<file path="src/rtl/bias_bank_sel_pipe.sv">
// Registered bias-bank selector: a bank pointer (load / step / zero-mode) picks one
// N_adder_tree-lane bias vector per cycle; out-of-range pointer codes yield an all-zero bias.
module bias_bank_sel_pipe #(
    parameter int unsigned N_adder_tree = 16,
    parameter int unsigned BIAS_W       = 18,
    parameter int unsigned N_BANKS      = 4,
    parameter int unsigned SEL_W        = 3
) (
    input  logic                              i_clk,
    input  logic                              i_rst,
    input  logic [N_BANKS*N_adder_tree*BIAS_W-1:0] i_bias_bus,
    input  logic                              i_load,
    input  logic [SEL_W-1:0]                  i_sel,
    input  logic                              i_next,
    input  logic                              i_zero,
    output logic [N_adder_tree*BIAS_W-1:0]    o_bias,
    output logic                              o_bias_valid,
    output logic [SEL_W-1:0]                  o_bank_idx,
    output logic                              o_wrap
);

    localparam int unsigned      VW       = N_adder_tree * BIAS_W;
    localparam logic [SEL_W-1:0] LastBank = SEL_W'(N_BANKS - 1);

    logic [SEL_W-1:0] r_ptr;
    logic             r_armed;
    logic             r_wrap;
    logic [VW-1:0]    r_bias;
    logic             r_bias_valid;

    logic [VW-1:0]    w_bank_vec;
    logic             w_in_range;

    // Decoding by matching codes keeps every unused code at zero bias without a width-fragile compare.
    always_comb begin
        w_bank_vec = '0;
        w_in_range = 1'b0;
        for (int unsigned k = 0; k < N_BANKS; k++) begin
            if (r_ptr == SEL_W'(k)) begin
                w_bank_vec = i_bias_bus[k*VW +: VW];
                w_in_range = 1'b1;
            end
        end
    end

    always_ff @(posedge i_clk) begin
        if (i_rst) begin
            r_ptr        <= '0;
            r_armed      <= 1'b0;
            r_wrap       <= 1'b0;
            r_bias       <= '0;
            r_bias_valid <= 1'b0;
        end else begin
            r_wrap <= 1'b0;
            if (i_zero) begin
                r_ptr   <= '1;
                r_armed <= 1'b1;
            end else if (i_load) begin
                r_ptr   <= i_sel;
                r_armed <= 1'b1;
            end else if (i_next && w_in_range) begin
                // Zero mode (out-of-range pointer) ignores next entirely.
                if (r_ptr == LastBank) begin
                    r_ptr  <= '0;
                    r_wrap <= 1'b1;
                end else begin
                    r_ptr <= r_ptr + SEL_W'(1);
                end
            end
            r_bias       <= w_bank_vec;
            r_bias_valid <= r_armed & w_in_range;
        end
    end

    assign o_bias       = r_bias;
    assign o_bias_valid = r_bias_valid;
    assign o_bank_idx   = r_ptr;
    assign o_wrap       = r_wrap;

endmodule
</file>
<file path="config.mk">
export PLATFORM = ihp-sg13g2
export DESIGN_NAME = bias_bank_sel_pipe
export DESIGN_NICKNAME = d
export VERILOG_FILES = /design/src/rtl/bias_bank_sel_pipe.sv
export SDC_FILE = /design/constraint.sdc
export NUM_CORES = 1
export LEC_CHECK = 0
export BUFFER_PORTS_ARGS = -buffer_cell sg13g2_buf_2
export CORE_AREA = 20 20 475 478
export CTS_BUF_LIST = sg13g2_buf_8
export DETAILED_ROUTE_END_ITERATION = 10
export DIE_AREA = 0 0 495 498
export PLACE_DENSITY_LB_ADDON = 0.05
export REMOVE_ABC_BUFFERS = 1
export SLEW_MARGIN = 20
export SYNTH_ARGS = -nofsm -noshare
export SYNTH_HDL_FRONTEND = slang
export SYNTH_SLANG_ARGS = --single-unit
</file>
<file path="constraint.sdc">
create_clock -name i_clk -period 1.95 [get_ports i_clk]
set_input_delay 0.39 -clock i_clk [delete_from_list [all_inputs] [get_ports i_clk]]
set_output_delay 0.39 -clock i_clk [all_outputs]
set_load 0.03 [all_outputs]
</file>
==> results of run 1 <==
worst min-delay path by stage:
stage               slack, ns             to  depth (start not counted)     from
floorplan                0.25   o_bias_valid                          1  r_armed
global placement         0.26   o_bias_valid                          1  r_armed
detailed placement       0.26   o_bias_valid                          1  r_armed
CTS                      0.24  o_bank_idx[2]                          3   i_zero
global route             0.25  o_bank_idx[2]                          3   i_zero
finish                   0.27   o_bias_valid                          1  r_armed
flip-flops by register name (all words and copies together), names as in the netlist:
| signal | count |
|---|---|
| o_wrap | 1 |
| o_bank_idx | 3 |
| r_armed | 1 |
| o_bias_valid | 1 |
| o_bias | 288 |
cell families (layout without fill, tap and decap cells):
kind of cell | Yosys count | after routing | synth area share [%]
AO/OA/AOI/OAI | 269 | 269 | 8.64
flip-flops | 294 | 294 | 43.2
AND/OR/NAND/NOR | 564 | 564 | 15.4
other | 1 | 295 | 0.0218
multiplexers | 200 | 200 | 22.9
buffers and inverters | 167 | 1786 | 9.74
XOR/XNOR | 2 | 2 | 0.0871
power by group through the flow:
stage / sequential [uW] / combinational, uW / clock [uW]
floorplan: 9540 / 2910 / 0
global placement: 8910 / 4310 / 0
detailed placement: 8910 / 4280 / 0
CTS: 8830 / 4300 / 3960
global route: 8840 / 4560 / 4210
finish: 8820 / 4230 / 3770
layout by cell type (no fill, tap or decap), drive strengths merged, types with 2 or more instances in the layout:
master  synthesis  final
a21oi          90     90
a221oi          2      2
a22oi         176    176
and2          202    202
buf           162   1769
dfrbpq        294    294
inv             5     17
mux4          200    200
nor2            3      3
nor2b         356    356
tiehi           1    294
routing by layer:
metal / GRT usage (%) / vias up
Metal1: - / 9430
Metal2: 21.1 / 8862
Metal3: 18.0 / 222
Metal4: 0.0948 / 12
Metal5: 0 / -
through the flow:
stage               area [um^2]  power (uW)
global placement          47700       13200
CTS                       49000       17100
detailed placement        47700       13200
finish                    49000       16800
global route              49000       17600
floorplan                 32200       12400
synthesized netlist by cell type:
cell	count	share of area [%]
nor2_1	2	0.044
buf_4	33	1.4
nor2b_1	354	9.6
a21oi_2	21	0.91
nor2_2	1	0.033
and4_1	1	0.044
dfrbpq_1	294	43
nand3b_1	1	0.038
xor2_1	1	0.044
buf_8	86	6.1
nand2b_1	1	0.027
inv_1	5	0.082
a22oi_1	176	5.7
buf_1	3	0.065
a21oi_1	69	1.9
buf_16	9	1.2
and2_1	202	5.5
xnor2_1	1	0.044
a221oi_1	2	0.087
nor2b_2	2	0.076
buf_2	31	0.84
tiehi	1	0.022
o21ai_1	1	0.027
mux4_1	200	23
critical path, delay by kind of cell, from the launching register on:
kind                   cells  cell delay [ns]
flip-flops                 1             0.26
buffers and inverters      5             0.72
area by class of cell:
| type | count | area share [%] |
|---|---|---|
| Antenna cell | 1 | 0.0111 |
| Clock buffer | 52 | 2.50 |
| Clock inverter | 12 | 0.152 |
| Inverter | 5 | 0.0555 |
| Multi-Input combinational cell | 1035 | 32.0 |
| Sequential cell | 294 | 29.4 |
| Tie cell | 294 | 4.35 |
| Timing Repair Buffer | 1717 | 31.6 |
==> results.sh, run 1 <==
export IMPL_fin_cells=3410
export IMPL_yosysWarnings=1
export IMPL_synth_cell_types=24
export IMPL_whs_ns=0.269
export IMPL_hold_violations=0
export IMPL_die_h_um=498
export IMPL_clk_path_buf_depth=3
export IMPL_gr_total_overflow=0
export IMPL_rsz0062_at_grt="no"
export IMPL_clkPwrFrac_pct=22.4
export IMPL_switching_share_pct=24.1
export IMPL_path_max_fanout=8
export IMPL_ff2ff_path_depth=5
export IMPL_cts_tree="built"
export IMPL_synth_seq_cells=294
export IMPL_numCtsBuffers=49
export IMPL_wl_metal4_um=1630
export IMPL_post_place_ws_ns=0.433
export IMPL_critical_path_most_common_cell="buf_2"
export IMPL_clock_fmax_mhz=588
export IMPL_die_area_mm2=0.247
export IMPL_clk_latency_ns=0.33
export IMPL_slew_headroom_pct=87.1
export IMPL_boundaryPins=1453
export IMPL_via_per_inst=5.43
export IMPL_seqPwrFrac_pct=52.4
export IMPL_slew_viol_final=0
export IMPL_cts_resized=0
export IMPL_synthCells=1497
export IMPL_seq_area_frac_synth_pct=43.2
export IMPL_crit_start="o_bank_idx[0]"
export IMPL_report_final_setup_viol=0
export IMPL_drc=0
export IMPL_critPathCapture="o_bank_idx[0]"
export IMPL_wl_per_cell_um=57.2
export IMPL_dr_total_vias=18500
export IMPL_rows=120
export IMPL_place_detailed_hpwl_um=177000
export IMPL_root_buffer="buf_8"
export IMPL_io_buffers=1452
export IMPL_wl_metal3_um=99200
export IMPL_ir_drop_uv=10900
export IMPL_drv_fanout=0
export IMPL_status="complete, no violations"
export IMPL_synthToLayoutAreaGrowth_pct=47.1
export IMPL_period_share_pct=87.2
export IMPL_first_pass_iters=4
export IMPL_clock_skew_ns=0.0152
export IMPL_gp_congestion=0.639
export IMPL_start_kind="register"
export IMPL_ff2ff_setup_slack_ns=0.52
export IMPL_coreArea_mm2=0.206
export IMPL_wl_metal2_um=94000
export IMPL_cap_violations=0
export IMPL_comb_power_share_pct=25.2
export IMPL_drt_iter0_drc=822
export IMPL_clock_sinks=294
export IMPL_crit_slowest_cell="dfrbpq_1"
export IMPL_hold_path_class="register to register"
export IMPL_layout_area_seq_mm2=0.0144
export IMPL_endpoint_kind="primary output"
export IMPL_synthesis_area_mm2=0.0333
export IMPL_nNetsFinal=4556
export IMPL_detail_route_antenna_nets=0
export IMPL_htreeDepth=3
export IMPL_antenna_found_initial=10
export IMPL_taps=0
export IMPL_first_global_vias=21100
export IMPL_reg2reg_to="o_bias[137]"
export IMPL_setup_ws_ns=0.249
export IMPL_grt_start_max_net_pins=9
export IMPL_final_util_pct=23.8
export IMPL_nFillCells=14700
export IMPL_path_clk_slew_ns=0.04
export IMPL_syn_avg_cell_area_um2=22.3
export IMPL_timing_rr_start="o_bank_idx[1]"
export IMPL_arrival_ns=1.31
export IMPL_setup_tns_ns=0
export IMPL_required_ns=1.56
export IMPL_ctsHoldBuffers=0
export IMPL_postCtsSetupRepairBufs=0
export IMPL_cp_cell_sequence="buf_8 -> buf_4 -> buf_2 -> buf_1 -> buf_2"
export IMPL_top_layer="Metal5"
export IMPL_dp_cells=3345
export IMPL_grt_util_all_layers_pct=9.76
export IMPL_cp_slowest_stage_delay_ns=0.26
export IMPL_wirelength_um=195000
export IMPL_path_class="register to primary output"
export IMPL_initial_utilization_pct=16.2
export IMPL_powerDensity_mw_per_mm2=343
export IMPL_die_x_um=495
export IMPL_power_leakage_uw=10.0
export IMPL_grt_first_pass_wirelength_um=243000
export IMPL_p_switching_uw=4060
export IMPL_multi_input_area_mm2=0.0157
export IMPL_p_int_uw=12800
export IMPL_drive_gt1_share_pct=46.6
export IMPL_worst_slew_pin_slew_ns=0.324
export IMPL_min_period_ns=1.70
(Power assumes the default switching activity.)
==> run 2: changes to the inputs <==
--- a/config.mk
+++ b/config.mk
@@ -6,13 +6,14 @@
 export NUM_CORES = 1
 export LEC_CHECK = 0
 export BUFFER_PORTS_ARGS = -buffer_cell sg13g2_buf_2
-export CORE_AREA = 20 20 475 478
+export CORE_AREA = 18 18 473 476
 export CTS_BUF_LIST = sg13g2_buf_8
 export DETAILED_ROUTE_END_ITERATION = 10
-export DIE_AREA = 0 0 495 498
+export DIE_AREA = 0 0 491 494
 export PLACE_DENSITY_LB_ADDON = 0.05
+export RECOVER_POWER = 100
 export REMOVE_ABC_BUFFERS = 1
-export SLEW_MARGIN = 20
+export SLEW_MARGIN = 0
 export SYNTH_ARGS = -nofsm -noshare
 export SYNTH_HDL_FRONTEND = slang
 export SYNTH_SLANG_ARGS = --single-unit
==> results.sh, run 2 (same netlist as run 1, synthesis figures left out) <==
export IMPL_htreeDepth=3
export IMPL_hold_violations=0
export IMPL_clock_fmax_mhz=586
export IMPL_power_leakage_uw=10.1
export IMPL_die_area_mm2=0.243
export IMPL_period_share_pct=87.6
export IMPL_min_period_ns=1.71
export IMPL_wl_per_cell_um=57.1
export IMPL_post_place_ws_ns=0.242
export IMPL_clk_latency_ns=0.35
export IMPL_grt_util_all_layers_pct=9.97
export IMPL_multi_input_area_mm2=0.0156
export IMPL_boundaryPins=1453
export IMPL_cts_resized=0
export IMPL_gr_total_overflow=0
export IMPL_slew_headroom_pct=81.0
export IMPL_place_detailed_hpwl_um=175000
export IMPL_dp_cells=3344
export IMPL_nNetsFinal=4555
export IMPL_taps=0
export IMPL_critical_path_most_common_cell="buf_1"
export IMPL_numCtsBuffers=49
export IMPL_arrival_ns=1.87
export IMPL_path_clk_slew_ns=0.04
export IMPL_rsz0062_at_grt="no"
export IMPL_setup_ws_ns=0.243
export IMPL_clock_skew_ns=0.0132
export IMPL_final_common_cell="buf_2"
export IMPL_worst_slew_pin_slew_ns=0.477
export IMPL_die_x_um=491
export IMPL_root_buffer="buf_8"
export IMPL_start_kind="register"
export IMPL_ctsHoldBuffers=0
export IMPL_status="complete, no violations"
export IMPL_initial_utilization_pct=16.2
export IMPL_path_class="register to register"
export IMPL_postCtsSetupRepairBufs=0
export IMPL_synthToLayoutAreaGrowth_pct=44.7
export IMPL_coreArea_mm2=0.206
export IMPL_io_buffers=1452
export IMPL_drv_fanout=0
export IMPL_via_per_inst=5.45
export IMPL_cap_violations=0
export IMPL_required_ns=2.12
export IMPL_grt_first_pass_wirelength_um=245000
export IMPL_cts_tree="built"
export IMPL_rows=120
export IMPL_die_h_um=494
export IMPL_clk_path_buf_depth=3
export IMPL_cp_slowest_stage_delay_ns=0.35
export IMPL_path_max_fanout=8
export IMPL_report_final_setup_viol=0
export IMPL_drt_iter0_drc=905
export IMPL_endpoint_kind="register"
export IMPL_hold_path_class="primary input to register"
export IMPL_ir_drop_uv=5150
export IMPL_nFillCells=14800
export IMPL_antenna_found_initial=9
export IMPL_antenna_cells=0
export IMPL_largest_reg_flops=288
export IMPL_wirelength_um=195000
export IMPL_first_global_vias=20900
export IMPL_clock_sinks=294
export IMPL_powerDensity_mw_per_mm2=347
export IMPL_drc=0
export IMPL_cp_cell_sequence="nor2b_1 -> buf_1 -> buf_1 -> a22oi_1 -> a21oi_1"
export IMPL_first_pass_iters=4
export IMPL_most_common_layout_cells="buf_2 (1185), buf_1 (519), nor2b_1 (356)"
export IMPL_dr_total_vias=18600
export IMPL_crit_slowest_cell="buf_1"
export IMPL_gp_congestion=0.665
export IMPL_drive_gt1_share_pct=37.2
export IMPL_grt_start_max_net_pins=9
export IMPL_layout_area_seq_mm2=0.0144
export IMPL_slew_viol_final=0
export IMPL_detail_route_antenna_nets=0
export IMPL_fin_cells=3407
## run 2: cell types whose count changed in the layout (fill, tap and decap cells not counted), sizes merged
| cell | delta |
|---|---|
| antennanp | -1 |
| buf | -2 |
## run 2: per-stage QoR
stage | TNS (ns) | hold WS (ns) | util (%) | cell area [um^2] | total power (uW)
finish | 0 | 0.252 | 23.4 | 48200 | 16700
global route | 0 | 0.172 | 23.4 | 48200 | 17500
CTS | 0 | 0.153 | 23.7 | 48800 | 17100
detailed placement | 0 | 0.270 | 23.1 | 47600 | 13100
global placement | 0 | 0.273 | 23.1 | 47600 | 13200
floorplan | -1680.20 | 0.254 | - | 32200 | 12400
## run 2: final cells by class
| type | count | area share, % |
|---|---|---|
| Clock inverter | 12 | 0.147 |
| Multi-Input combinational cell | 1035 | 32.4 |
| Sequential cell | 294 | 29.9 |
| Inverter | 5 | 0.0565 |
| Tie cell | 294 | 4.43 |
| Timing Repair Buffer | 1716 | 30.6 |
| Clock buffer | 51 | 2.50 |
## run 2: worst max-delay path, delay by kind of cell (launching register included)
kind / cells / cell delay, ns
simple gates: 1 / 0.32
flops: 1 / 0.26
compound gates: 2 / 0.36
buf+inv: 2 / 0.59
## run 2: layer usage
layer,track usage (%),up-vias,routed length (um)
Metal1,-,9433,-
Metal2,21.7,8902,94100
Metal3,18.3,218,98600
Metal4,0.144,20,1690
Metal5,0.00277,-,156
## run 2: final timing paths
path	depth (start not counted)	to	slack (ns)	start
setup / recovery	5	o_bias[76]	0.24	o_bank_idx[1]
hold / removal	3	o_bank_idx[2]	0.25	i_zero
setup reg to reg	5	o_bias[76]	0.24	o_bank_idx[1]
hold reg to reg	1	o_bias_valid	0.27	r_armed
## run 2: power breakdown
group | internal (uW) | switching (uW)
sequential | 8720 | 107
clock | 1950 | 1880
combinational | 1910 | 2130
total | 12600 | 4120
==> run 3: changes to the inputs <==
--- a/config.mk
+++ b/config.mk
@@ -7,7 +7,7 @@
 export LEC_CHECK = 0
 export BUFFER_PORTS_ARGS = -buffer_cell sg13g2_buf_2
 export CORE_AREA = 18 18 473 476
-export CTS_BUF_LIST = sg13g2_buf_8
+export CTS_BUF_LIST = sg13g2_buf_16
 export DETAILED_ROUTE_END_ITERATION = 10
 export DIE_AREA = 0 0 491 494
 export PLACE_DENSITY_LB_ADDON = 0.05
==> results.sh, run 3 (same netlist as run 1, synthesis figures left out) <==
export IMPL_first_global_vias=20900
export IMPL_hold_violations=0
export IMPL_cts_resized=0
export IMPL_clkPwrFrac_pct=31.0
export IMPL_rsz0062_at_grt="no"
export IMPL_path_max_fanout=8
export IMPL_wl_per_cell_um=57.2
export IMPL_timing_rr_start="o_bank_idx[1]"
export IMPL_p_switching_uw=4370
export IMPL_htreeDepth=3
export IMPL_dp_cells=3344
export IMPL_final_util_pct=23.8
export IMPL_min_period_ns=1.73
export IMPL_crit_start="o_bank_idx[1]"
export IMPL_clock_fmax_mhz=578
export IMPL_antenna_found_initial=9
export IMPL_cts_tree="built"
export IMPL_io_buffers=1452
export IMPL_arrival_ns=1.85
export IMPL_status="complete, no violations"
export IMPL_root_buffer="buf_16"
export IMPL_period_share_pct=88.7
export IMPL_post_place_ws_ns=0.242
export IMPL_die_area_mm2=0.243
export IMPL_layout_area_seq_mm2=0.0144
export IMPL_gr_total_overflow=0
export IMPL_power_leakage_uw=10.0
export IMPL_rows=120
export IMPL_final_common_cell="buf_2"
export IMPL_initial_utilization_pct=16.2
export IMPL_largest_reg_flops=288
export IMPL_most_common_layout_cells="buf_2 (1184), buf_1 (521), nor2b_1 (356)"
export IMPL_drt_iter0_drc=827
export IMPL_clock_skew_ns=0.00587
export IMPL_reg2reg_to="o_bias[80]"
export IMPL_ff2ff_path_depth=5
export IMPL_worstHoldStart="r_armed"
export IMPL_path_clk_slew_ns=0.03
export IMPL_clock_sinks=294
export IMPL_nFillCells=14700
export IMPL_nNetsFinal=4552
export IMPL_critPathCapture="o_bias[80]"
export IMPL_ir_drop_uv=5140
export IMPL_slew_headroom_pct=80.8
export IMPL_endpoint_kind="register"
export IMPL_coreArea_mm2=0.206
export IMPL_path_class="register to register"
export IMPL_wirelength_um=194000
export IMPL_clk_latency_ns=0.30
export IMPL_gp_congestion=0.665
export IMPL_synthToLayoutAreaGrowth_pct=47.5
export IMPL_dr_total_vias=18600
export IMPL_drive_gt1_share_pct=37.2
export IMPL_multi_input_area_mm2=0.0156
export IMPL_slew_viol_final=0
export IMPL_p_int_uw=14300
export IMPL_grt_first_pass_wirelength_um=244000
export IMPL_cap_violations=0
export IMPL_setup_ws_ns=0.220
export IMPL_boundaryPins=1453
export IMPL_clk_path_buf_depth=3
export IMPL_ctsHoldBuffers=0
export IMPL_whs_path_depth=1
export IMPL_switching_share_pct=23.4
export IMPL_report_final_setup_viol=0
export IMPL_first_pass_iters=4
export IMPL_postCtsSetupRepairBufs=0
export IMPL_start_kind="register"
export IMPL_via_per_inst=5.47
export IMPL_grt_util_all_layers_pct=9.97
export IMPL_place_detailed_hpwl_um=175000
export IMPL_powerDensity_mw_per_mm2=380
export IMPL_numCtsBuffers=46
export IMPL_seqPwrFrac_pct=47.4
export IMPL_die_x_um=491
export IMPL_die_h_um=494
export IMPL_ff2ff_setup_slack_ns=0.22
export IMPL_fin_cells=3396
export IMPL_comb_power_share_pct=21.6
export IMPL_taps=0
export IMPL_required_ns=2.07
export IMPL_drc=0
export IMPL_grt_start_max_net_pins=9
export IMPL_worst_slew_pin_slew_ns=0.482
export IMPL_drv_fanout=0
export IMPL_hold_path_class="register to register"
export IMPL_detail_route_antenna_nets=0
==> run 3: critical path, stage by stage (launching register included) <==
cell and delay (ns):
dfrbpq_1 0.26, nor2b_1 0.31, buf_1 0.36, buf_1 0.25, a22oi_1 0.16, a21oi_1 0.22
==> run 3: worst min-delay path by stage <==
stage,end
3_3_place_gp,o_bias_valid
5_1_grt,o_bank_idx[2]
2_1_floorplan,o_bias_valid
3_5_place_dp,o_bias_valid
4_1_cts,o_bias[260]
6_report,o_bias_valid
==> run 3: area by class of cell <==
cell class                 count  share of cell area, %
sequential                   294                   29.3
clock buffer                  49                   4.52
antenna                        2                 0.0221
tie                          294                   4.34
multi-input combinational   1035                   31.8
timing repair buffer        1716                   29.9
clock inverter                 1                 0.0148
inverter                       5                 0.0554
==> run 3: power by group through the flow <==
stage / Sequential [uW] / Combinational (uW) / Clock (uW)
2_1_floorplan: 9540 / 2910 / 0
3_3_place_gp: 8930 / 4220 / 0
3_5_place_dp: 8930 / 4180 / 0
4_1_cts: 8870 / 4200 / 5960
5_1_grt: 8880 / 4340 / 6220
6_report: 8850 / 4040 / 5800
==> run 3: stage by stage <==
step | power, uW | hold WS, ns | area (um^2) | TNS (ns)
final | 18700 | 0.270 | 49200 | 0
after global routing | 19400 | 0.225 | 49100 | 0
after CTS | 19000 | 0.172 | 49800 | 0
after detailed placement | 13100 | 0.270 | 47600 | 0
after global placement | 13200 | 0.273 | 47600 | 0
after floorplan | 12400 | 0.254 | 32200 | -1680.20
==> run 3: layer usage <==
layer	GRT usage [%]	wire, um	up-vias
Metal5	0.00277	194	-
Metal4	0.127	2170	25
Metal3	18.3	98400	265
Metal2	21.7	93600	8851
Metal1	-	-	9421
